## src/rtl/mem_arbiter.sv

```systemverilog
// Three-requester arbiter (loader, video, CPU) in front of a single-command memory backend.
// Loader has absolute priority; video and CPU alternate when both are waiting.
module mem_arbiter #(
  parameter int AW = 25
) (
  input  logic          clk_sys,
  input  logic          reset_n,
  input  logic          ldr_wr,
  input  logic [AW-1:0] ldr_addr,
  input  logic [7:0]    ldr_data,
  output logic          ldr_busy,
  output logic          ldr_ovf,
  input  logic          cpu_req,
  input  logic          cpu_we,
  input  logic [AW-1:0] cpu_addr,
  input  logic [7:0]    cpu_din,
  output logic [7:0]    cpu_dout,
  output logic          cpu_ack,
  input  logic          vid_req,
  input  logic [AW-1:0] vid_addr,
  output logic [7:0]    vid_dout,
  output logic          vid_ack,
  output logic          mem_req,
  output logic          mem_we,
  output logic [AW-1:0] mem_addr,
  output logic [7:0]    mem_din,
  input  logic [7:0]    mem_dout,
  input  logic          mem_ack
);

  typedef enum logic {S_IDLE, S_BUSY} state_t;
  typedef enum logic [1:0] {G_LDR = 2'd0, G_VID = 2'd1, G_CPU = 2'd2} gnt_t;

  state_t        r_state, w_state_nxt;
  gnt_t          r_gnt, w_gnt_nxt;
  logic          w_load, w_done;
  logic          w_ldr_clr, w_cpu_clr, w_vid_clr;
  logic          w_cmd_we;
  logic [AW-1:0] w_cmd_addr;
  logic [7:0]    w_cmd_din;

  logic          r_ldr_pend, r_ldr_ovf;
  logic [AW-1:0] r_ldr_addr;
  logic [7:0]    r_ldr_data;
  logic          r_cpu_pend, r_cpu_we;
  logic [AW-1:0] r_cpu_addr;
  logic [7:0]    r_cpu_din;
  logic          r_vid_pend;
  logic [AW-1:0] r_vid_addr;
  logic          r_last_vid;

  logic          r_mem_req, r_mem_we;
  logic [AW-1:0] r_mem_addr;
  logic [7:0]    r_mem_din;
  logic          r_cpu_ack, r_vid_ack;
  logic [7:0]    r_cpu_dout, r_vid_dout;

  // Grant selection in IDLE, completion detection in BUSY.
  always_comb begin
    w_state_nxt = r_state;
    w_gnt_nxt   = r_gnt;
    w_load      = 1'b0;
    w_done      = 1'b0;
    case (r_state)
      S_IDLE: begin
        if (r_ldr_pend) begin
          w_load    = 1'b1;
          w_gnt_nxt = G_LDR;
        end else if (r_vid_pend && !(r_last_vid && r_cpu_pend)) begin
          w_load    = 1'b1;
          w_gnt_nxt = G_VID;
        end else if (r_cpu_pend) begin
          w_load    = 1'b1;
          w_gnt_nxt = G_CPU;
        end else begin
          w_load    = 1'b0;
        end
        if (w_load) begin
          w_state_nxt = S_BUSY;
        end else begin
          w_state_nxt = S_IDLE;
        end
      end
      S_BUSY: begin
        if (mem_ack) begin
          w_done      = 1'b1;
          w_state_nxt = S_IDLE;
        end else begin
          w_state_nxt = S_BUSY;
        end
      end
      default: begin
        w_state_nxt = S_IDLE;
      end
    endcase
  end

  // Command mux from the slot being granted.
  always_comb begin
    w_cmd_we   = 1'b0;
    w_cmd_addr = '0;
    w_cmd_din  = 8'h00;
    case (w_gnt_nxt)
      G_LDR: begin
        w_cmd_we   = 1'b1;
        w_cmd_addr = r_ldr_addr;
        w_cmd_din  = r_ldr_data;
      end
      G_VID: begin
        w_cmd_we   = 1'b0;
        w_cmd_addr = r_vid_addr;
        w_cmd_din  = 8'h00;
      end
      G_CPU: begin
        w_cmd_we   = r_cpu_we;
        w_cmd_addr = r_cpu_addr;
        w_cmd_din  = r_cpu_din;
      end
      default: begin
        w_cmd_we   = 1'b0;
      end
    endcase
  end

  assign w_ldr_clr = w_done && (r_gnt == G_LDR);
  assign w_cpu_clr = w_done && (r_gnt == G_CPU);
  assign w_vid_clr = w_done && (r_gnt == G_VID);

  // FSM state and current grant.
  always_ff @(posedge clk_sys or negedge reset_n) begin
    if (!reset_n) begin
      r_state <= S_IDLE;
      r_gnt   <= G_CPU;
    end else begin
      r_state <= w_state_nxt;
      r_gnt   <= w_gnt_nxt;
    end
  end

  // Backend command register: loaded on grant, held until completion.
  always_ff @(posedge clk_sys or negedge reset_n) begin
    if (!reset_n) begin
      r_mem_req  <= 1'b0;
      r_mem_we   <= 1'b0;
      r_mem_addr <= '0;
      r_mem_din  <= 8'h00;
    end else if (w_load) begin
      r_mem_req  <= 1'b1;
      r_mem_we   <= w_cmd_we;
      r_mem_addr <= w_cmd_addr;
      r_mem_din  <= w_cmd_din;
    end else if (w_done) begin
      r_mem_req  <= 1'b0;
    end
  end

  // Video/CPU alternation record; loader grants leave it alone.
  always_ff @(posedge clk_sys or negedge reset_n) begin
    if (!reset_n) begin
      r_last_vid <= 1'b0;
    end else if (w_load && (w_gnt_nxt == G_VID)) begin
      r_last_vid <= 1'b1;
    end else if (w_load && (w_gnt_nxt == G_CPU)) begin
      r_last_vid <= 1'b0;
    end
  end

  // Completion pulses and read-data latches.
  always_ff @(posedge clk_sys or negedge reset_n) begin
    if (!reset_n) begin
      r_cpu_ack  <= 1'b0;
      r_vid_ack  <= 1'b0;
      r_cpu_dout <= 8'h00;
      r_vid_dout <= 8'h00;
    end else begin
      r_cpu_ack <= w_cpu_clr;
      r_vid_ack <= w_vid_clr;
      if (w_cpu_clr && !r_mem_we) r_cpu_dout <= mem_dout;
      if (w_vid_clr) r_vid_dout <= mem_dout;
    end
  end

  // Pending slots: a completing slot can accept a new request on the same edge.
  always_ff @(posedge clk_sys or negedge reset_n) begin
    if (!reset_n) begin
      r_ldr_pend <= 1'b0;
      r_ldr_ovf  <= 1'b0;
      r_ldr_addr <= '0;
      r_ldr_data <= 8'h00;
      r_cpu_pend <= 1'b0;
      r_cpu_we   <= 1'b0;
      r_cpu_addr <= '0;
      r_cpu_din  <= 8'h00;
      r_vid_pend <= 1'b0;
      r_vid_addr <= '0;
    end else begin
      if (ldr_wr && (!r_ldr_pend || w_ldr_clr)) begin
        r_ldr_pend <= 1'b1;
        r_ldr_addr <= ldr_addr;
        r_ldr_data <= ldr_data;
      end else if (ldr_wr) begin
        r_ldr_ovf  <= 1'b1;
      end else if (w_ldr_clr) begin
        r_ldr_pend <= 1'b0;
      end
      if (cpu_req && (!r_cpu_pend || w_cpu_clr)) begin
        r_cpu_pend <= 1'b1;
        r_cpu_we   <= cpu_we;
        r_cpu_addr <= cpu_addr;
        r_cpu_din  <= cpu_din;
      end else if (w_cpu_clr) begin
        r_cpu_pend <= 1'b0;
      end
      if (vid_req && (!r_vid_pend || w_vid_clr)) begin
        r_vid_pend <= 1'b1;
        r_vid_addr <= vid_addr;
      end else if (w_vid_clr) begin
        r_vid_pend <= 1'b0;
      end
    end
  end

  assign ldr_busy = r_ldr_pend;
  assign ldr_ovf  = r_ldr_ovf;
  assign cpu_dout = r_cpu_dout;
  assign cpu_ack  = r_cpu_ack;
  assign vid_dout = r_vid_dout;
  assign vid_ack  = r_vid_ack;
  assign mem_req  = r_mem_req;
  assign mem_we   = r_mem_we;
  assign mem_addr = r_mem_addr;
  assign mem_din  = r_mem_din;

endmodule

```

## config.mk

```make
export PLATFORM = asap7
export DESIGN_NAME = mem_arbiter
export DESIGN_NICKNAME = d
export VERILOG_FILES = /design/src/rtl/mem_arbiter.sv
export SDC_FILE = /design/constraint.sdc
export NUM_CORES = 1
export LEC_CHECK = 0
export ABC_AREA = 1
export BUFFER_PORTS_ARGS = -buffer_cell BUFx3_ASAP7_75t_R
export CAP_MARGIN = 20
export CELL_PAD_IN_SITES_DETAIL_PLACEMENT = 1
export CELL_PAD_IN_SITES_GLOBAL_PLACEMENT = 1
export CORE_ASPECT_RATIO = 1.5
export CORE_UTILIZATION = 35
export CORNER = TC
export DETAILED_ROUTE_END_ITERATION = 8
export GPL_ROUTABILITY_DRIVEN = 0
export PLACE_DENSITY = 0.79
export SLEW_MARGIN = 25
export SYNTH_ARGS = -nofsm -noshare
export SYNTH_HDL_FRONTEND = slang
export SYNTH_SLANG_ARGS = --single-unit
```

## constraint.sdc

```tcl
# times in ps, capacitances in fF
create_clock -name clk_sys -period 278 [get_ports clk_sys]
set_input_delay 27.8 -clock clk_sys [delete_from_list [all_inputs] [get_ports clk_sys]]
set_output_delay 27.8 -clock clk_sys [all_outputs]
set_load 5 [all_outputs]
```

==> results.sh, run 1 <==
export IMPL_fill_cells=2156
export IMPL_clock_latency_ps=81
export IMPL_fin_hold_ws_ps=2.40
export IMPL_arrival_ps=337
export IMPL_grt_pass1_wl_mm=4.85
export IMPL_hold_viol_final=0
export IMPL_io_pins=161
export IMPL_drv_slew=0
export IMPL_h_tree_depth=4
export IMPL_ys_seq_area_share_pct=50.7
export IMPL_cts_tree="built"
export IMPL_yosysWarnings=1
export IMPL_ir_drop_v=0.00889
export IMPL_critical_path_top_delay_family="buffers and inverters"
export IMPL_fin_crit_sh_pct=100
export IMPL_design_core_area_sq_um=321
export IMPL_worstPathMaxFanout=7
export IMPL_grt_ovfl_total=0
export IMPL_endpoint_kind="flop"
export IMPL_grt_use_m4_pct=2.68
export IMPL_route_m3_wl_mm=1.83
export IMPL_dieArea_sq_um=404
export IMPL_worst_slack_ps=-1.14
export IMPL_synth_seq_cells=153
export IMPL_clk_path_buf_depth=2
export IMPL_dieHeight_microns=24.1
export IMPL_synth_distinct_cells=24
export IMPL_start_kind="flop"
export IMPL_cp_cell_sequence="BUFx6f -> INVx5 -> NOR2x2 -> NOR2x1 -> AOI21x1 -> BUFx3 -> BUFx16f -> NOR3x2 -> NOR2x1 -> AOI21x1"
export IMPL_synth_area_leaders="DFFASRHQNx1 51%, NAND2x1 8.1%, AOI21x1 7.1%"
export IMPL_grtUsagem2_pct=19.2
export IMPL_rsz0062_at_grt="yes"
export IMPL_maxCapViolCount=0
export IMPL_worstMarginPinSlew_ps=163
export IMPL_yosys_area_top_type="DFFASRHQNx1"
export IMPL_synth_area_sq_um=114
export IMPL_die_x_microns=16.8
export IMPL_violations="negative setup slack"
export IMPL_fmax_ghz=3.58
export IMPL_finalNetCount=1446
export IMPL_syn_inst=745
export IMPL_dp_hpwl_mm=1.97
export IMPL_drtPass1Iterations=3
export IMPL_slowest_delay_ps=60
export IMPL_drt_total_wl_mm=3.27
export IMPL_finalClockSkew_ps=7.24
export IMPL_top_usage_layer="M3"
export IMPL_grt_max_degree=44
export IMPL_slowest_stage="DFFASRHQNx1"
export IMPL_fin_util_pct=53.6
export IMPL_cts_sinks=153
export IMPL_via_per_inst=5.86
export IMPL_post_drt_wl_per_cell_microns=2.16
export IMPL_dp_cells=1214
export IMPL_antenna_cells=0
export IMPL_hold_path_class="primary input to flop"
export IMPL_num_vias=8878
export IMPL_syn2layout_area_growth_pct=50.5
export IMPL_finalSetupViolCount=1
export IMPL_relSlewSlack_pct=49.1
export IMPL_m2_length_mm=1.11
export IMPL_cts_root_buffer="BUFx8"
export IMPL_wl_m4_microns=218
export IMPL_postRouteAntennaNets=0
export IMPL_cts_buffers=17
export IMPL_placementRows=81
export IMPL_fin_crit_ps=279
export IMPL_use_m3_pct=21.5
export IMPL_start_util_pct=35.6
export IMPL_fin_cells=1515
export IMPL_status="finished with violations"
export IMPL_leakage_nw=127
export IMPL_initialDrtViolationCount=102
export IMPL_synth_top_area_share_pct=50.7
export IMPL_synth_area_per_cell_sq_um=0.153
export IMPL_drive_above_1_share_pct=44.6
export IMPL_required_ps=335
export IMPL_grt_usage_pct=9.57
export IMPL_critPathKind="flop to flop"
export IMPL_power_density_mw_per_mm2=27200
export IMPL_io_buffers=160
export IMPL_clkTransAtPathRegs_ps=14
export IMPL_cp_num_buf_inv=4
export IMPL_grt_pass1_vias=8843
export IMPL_route_detailed_drc=0
==> layer usage <==
layer  up-vias  share of wire (%)
M7           -                  0
M2        4987                 34
M6           0                  0
M5           0                3.4
M3         436                 56
M4          91                6.7
M1        3364                  -
==> cell usage in the layout (no fill, tap or decap), types with 2 or more instances in the layout <==
cell	synthesis	final
AND2x2	33	32
AND2x4	1	2
AND3x1	11	11
AO21x1	20	19
AOI21x1	70	70
BUFx10	0	3
BUFx12f	2	12
BUFx16f	0	17
BUFx2	18	247
BUFx3	14	186
BUFx4	0	2
BUFx4f	3	4
BUFx6f	9	16
BUFx8	0	2
DFFASRHQNx1	153	153
INVx1	107	106
INVx3	0	4
INVx4	1	2
INVx5	0	6
NAND2x1	106	105
NAND2x2	1	2
NOR2x1	37	37
NOR2x2	5	6
NOR3x1	50	29
NOR3x2	0	21
OA21x2	35	35
OAI21x1	65	65
TIEHIx1	1	153
==> flip-flops by register name (all words and copies together), names as in the netlist, 2 cells and up <==
name	count
r_gnt	2
r_ldr_addr	25
mem_din	8
r_cpu_din	8
cpu_dout	8
mem_addr	25
r_cpu_addr	25
r_ldr_data	8
r_vid_addr	25
vid_dout	8
==> cell usage after synthesis (all sizes together) <==
library cell  number
AND2              34
AND3              11
AO21              20
AOI21             70
AOI22              1
BUF               47
DFFASRHQN        153
INV              108
NAND2            107
NOR2              42
NOR3              50
OA21              35
OAI21             65
OR3                1
TIEHI              1
==> worst paths after layout <==
check                                                from                        end  slack, ps  cells after the start
max in group asynchronous                         reset_n  r_cpu_addr[3]$_DFFE_PN0P_        171                      5
min in group asynchronous                         reset_n         r_gnt[1]$_DFF_PN1_         30                      5
worst max-delay path                    r_state$_DFF_PN0_   mem_addr[18]$_DFFE_PN0P_         -1                     10
worst min register to register  r_cpu_addr[0]$_DFFE_PN0P_  r_cpu_addr[0]$_DFFE_PN0P_         56                      1
worst min-delay path                              vid_req     r_vid_pend$_DFFE_PN0P_          2                      4
worst max register to register          r_state$_DFF_PN0_   mem_addr[18]$_DFFE_PN0P_         -1                     10
==> cells by family (layout without fill, tap and decap cells) <==
kind of cell           count (synthesis)  in the layout  share of synthesized area [%]
other                                  1            153                         0.0383
AOI/OAI and AO/OA                    191            191                           18.6
DFF                                  153            153                           50.7
and+or+nand+nor                      245            246                           22.3
buffers and inverters                155            610                           8.40
==> per-stage QoR <==
stage / TNS (ps) / worst slack (ps) / power (W) / area, sq um
after floorplan: 0 / 0.668 / 0.00306 / 121
after global placement: -369 / -12.3 / 0.00346 / 140
after detailed placement: -857 / -17.4 / 0.00350 / 140
after CTS: 0 / 0.605 / 0.00435 / 165
after global routing: -118 / -8.09 / 0.00485 / 172
final: -1.14 / -1.14 / 0.00468 / 172
==> power by group <==
part	switching, W	total [W]	internal (W)
Combinational	0.00139	0.00248	0.00108
Clock	0.000306	0.000776	0.000470
Sequential	0.000288	0.00143	0.00114
Total	0.00199	0.00468	0.00270
==> worst register-to-register path: stages, from the launching register on <==
cell	delay [ps]
DFFASRHQNx1	60
BUFx6f	27
INVx5	11
NOR2x2	15
NOR2x1	15
AOI21x1	22
BUFx3	33
BUFx16f	25
NOR3x2	23
NOR2x1	15
AOI21x1	13
==> layout make-up <==
class	count	area, sq um	share of cell area [%]
inverter	108	4.80	2.79
tap	162	4.72	2.74
clock buffer	20	5.89	3.42
clock inverter	12	1.09	0.635
tie	153	6.69	3.89
sequential	153	58.0	33.7
multi-input combinational	437	49.7	28.9
timing repair buffer	470	41.2	23.9
==> repair_timing <==
item / in CTS / in global routing
setup buffers: 2 / 12
cloned: 0 / 8
pin swaps: 0 / 17
hold buffers: 242 / 5
resized for setup: 2 / 63
endpoints found under the setup margin: 110 / 67
endpoints found under the hold margin: 147 / 5
Note: power is estimated with default switching activity, not from simulation.
==> run 2: changes to the inputs <==
- PLACE_DENSITY: 0.79 -> 0.77
- clock period: 278 -> 340 ps (I/O delays scaled with it)
==> results.sh, run 2 (synthesis gave the netlist of run 1 again) <==
export IMPL_grt_ovfl_total=0
export IMPL_p_comb_share_pct=48.3
export IMPL_h_tree_depth=4
export IMPL_grt_usage_pct=8.66
export IMPL_hold_path_class="primary input to flop"
export IMPL_dieArea_sq_um=404
export IMPL_grt_max_degree=51
export IMPL_ir_drop_v=0.00823
export IMPL_via_per_inst=5.84
export IMPL_cp_num_buf_inv=1
export IMPL_hold_viol_final=0
export IMPL_internal_power_w=0.00199
export IMPL_fin_cells=1447
export IMPL_cts_buffers=17
export IMPL_fin_crit_sh_pct=95.5
export IMPL_seqPwrFrac_pct=33.5
export IMPL_fmax_ghz=3.08
export IMPL_die_x_microns=16.8
export IMPL_p_sw_share_pct=42.2
export IMPL_syn2layout_area_growth_pct=40.5
export IMPL_leakage_nw=113
export IMPL_dp_cells=1196
export IMPL_endpoint_kind="flop"
export IMPL_total_power_w=0.00345
export IMPL_io_pins=161
export IMPL_cts_sinks=153
export IMPL_io_buffers=160
export IMPL_cp_cell_sequence="NOR2x1 -> AND3x1 -> OA21x2 -> BUFx10 -> NAND2x1 -> OAI21x1"
export IMPL_finalClockSkew_ps=13.5
export IMPL_worstHoldStart="mem_dout[3]"
export IMPL_status="finished, final reports clean"
export IMPL_reg2reg_slack_ps=15
export IMPL_dp_hpwl_mm=1.85
export IMPL_critical_path_top_delay_family="simple AND/OR/NAND/NOR gates"
export IMPL_tns_ps=0
export IMPL_mostFrequentLayoutCell="BUFx2"
export IMPL_clock_power_share_pct=18.2
export IMPL_drive_above_1_share_pct=39.8
export IMPL_ctsResizeCount=0
export IMPL_antenna_cells=0
export IMPL_fin_hold_ws_ps=3.08
export IMPL_design_core_area_sq_um=321
export IMPL_finalSetupViolCount=0
export IMPL_relSlewSlack_pct=48.6
export IMPL_start_util_pct=35.6
export IMPL_rr_endpoint="r_vid_addr[3]$_DFFE_PN0P_"
export IMPL_reg2reg_depth=6
export IMPL_maxCapViolCount=0
export IMPL_clock_latency_ps=84
export IMPL_start_kind="flop"
export IMPL_fin_area_sq_um=161
export IMPL_post_drt_wl_per_cell_microns=1.94
export IMPL_power_density_mw_per_mm2=21400
export IMPL_finalNetCount=1378
export IMPL_drv_slew=0
export IMPL_rsz0062_at_grt="no"
export IMPL_min_path_cells=4
export IMPL_critPathKind="flop to flop"
export IMPL_drt_total_wl_mm=2.80
export IMPL_required_ps=389
export IMPL_route_detailed_drc=0
export IMPL_r2r_start="r_state$_DFF_PN0_"
export IMPL_cts_tree="built"
export IMPL_drtPass1Iterations=3
export IMPL_switchingPower_w=0.00146
export IMPL_clkTransAtPathRegs_ps=13
export IMPL_fin_crit_ps=325
export IMPL_layout_common_cells="222 x BUFx2, 170 x BUFx3, 153 x DFFASRHQNx1, 153 x TIEHIx1, 107 x INVx1"
export IMPL_grt_pass1_wl_mm=4.45
export IMPL_placed_cell_area_sq_um=138
export IMPL_clk_path_buf_depth=2
export IMPL_dieHeight_microns=24.1
export IMPL_initialDrtViolationCount=81
export IMPL_worstPathMaxFanout=50
export IMPL_arrival_ps=374
export IMPL_hold_end="cpu_dout[3]$_DFFE_PN0P_"
export IMPL_grt_pass1_vias=8470
export IMPL_num_vias=8453
export IMPL_worstMarginPinSlew_ps=164
export IMPL_postRouteAntennaNets=0
export IMPL_slowest_delay_ps=86
export IMPL_slowest_stage="DFFASRHQNx1"
export IMPL_cts_root_buffer="BUFx8"
export IMPL_placementRows=81
==> run 2: cell count changes in the layout (fill, tap and decap cells not counted), moves of 3 or more <==
cell / change
NOR3x2: -21
INVx5: -3
BUFx6f: -4
BUFx3: -16
NOR3x1: +21
BUFx4f: -4
BUFx2: -25
BUFx12f: -12
==> run 2: repair_timing <==
item	in CTS	in global routing
hold buffers	212	7
endpoints found under the hold margin	157	7
setup buffers	0	0
==> run 2: power groups by stage <==
stage | Combinational (W) | Clock [W] | Sequential [W]
after global routing | 0.00175 | 0.000652 | 0.00117
after global placement | 0.00160 | 0 | 0.00116
after CTS | 0.00167 | 0.000634 | 0.00115
final | 0.00167 | 0.000627 | 0.00115
after detailed placement | 0.00163 | 0 | 0.00116
after floorplan | 0.00138 | 0 | 0.00112
==> run 2: worst min-delay path: stages <==
cell	delay, ps
BUFx2	15
BUFx3	17
AND3x1	15
AO21x1	17
==> run 2: per-stage QoR <==
| step | setup WS, ps | utilization [%] |
|---|---|---|
| 2_1_floorplan | 55.7 | - |
| 3_3_place_gp | 28.3 | 42.9 |
| 3_5_place_dp | 22.9 | 42.9 |
| 4_1_cts | 18.1 | 49.9 |
| 5_1_grt | 7.37 | 50.0 |
| 6_report | 15.2 | 50.0 |
==> run 2: final cells by class <==
| type | instances | area (sq um) |
|---|---|---|
| fillers | 2127 | 161 |
| multi-input cells | 436 | 46.7 |
| clock buffers | 23 | 6.11 |
| tie cells | 153 | 6.69 |
| flip-flops and latches | 153 | 58.0 |
| clock inverters | 9 | 0.773 |
| repair buffers | 403 | 32.9 |
| well taps | 162 | 4.72 |
| inverters | 108 | 4.77 |
==> run 2: per-layer routing <==
metal | vias to the layer above | global-route usage, % | wire [microns]
M1 | 3245 | - | -
M6 | 0 | 0 | 0
M4 | 93 | 2.21 | 174
M2 | 4748 | 18.1 | 1030
M7 | - | 0 | 0
M3 | 367 | 18.8 | 1480
M5 | 0 | 3.10 | 112
==> run 2: worst max-delay path by stage <==
stage	end	cells past startpoint	slack [ps]	start
floorplan	mem_we$_DFFE_PN0P_	7	56	ldr_busy$_DFFE_PN0P_
global placement	mem_we$_DFFE_PN0P_	8	28	r_state$_DFF_PN0_
detailed placement	mem_addr[9]$_DFFE_PN0P_	9	23	r_state$_DFF_PN0_
CTS	mem_we$_DFFE_PN0P_	8	18	r_state$_DFF_PN0_
global route	mem_addr[6]$_DFFE_PN0P_	9	7	r_state$_DFF_PN0_
finish	r_vid_addr[3]$_DFFE_PN0P_	6	15	r_state$_DFF_PN0_
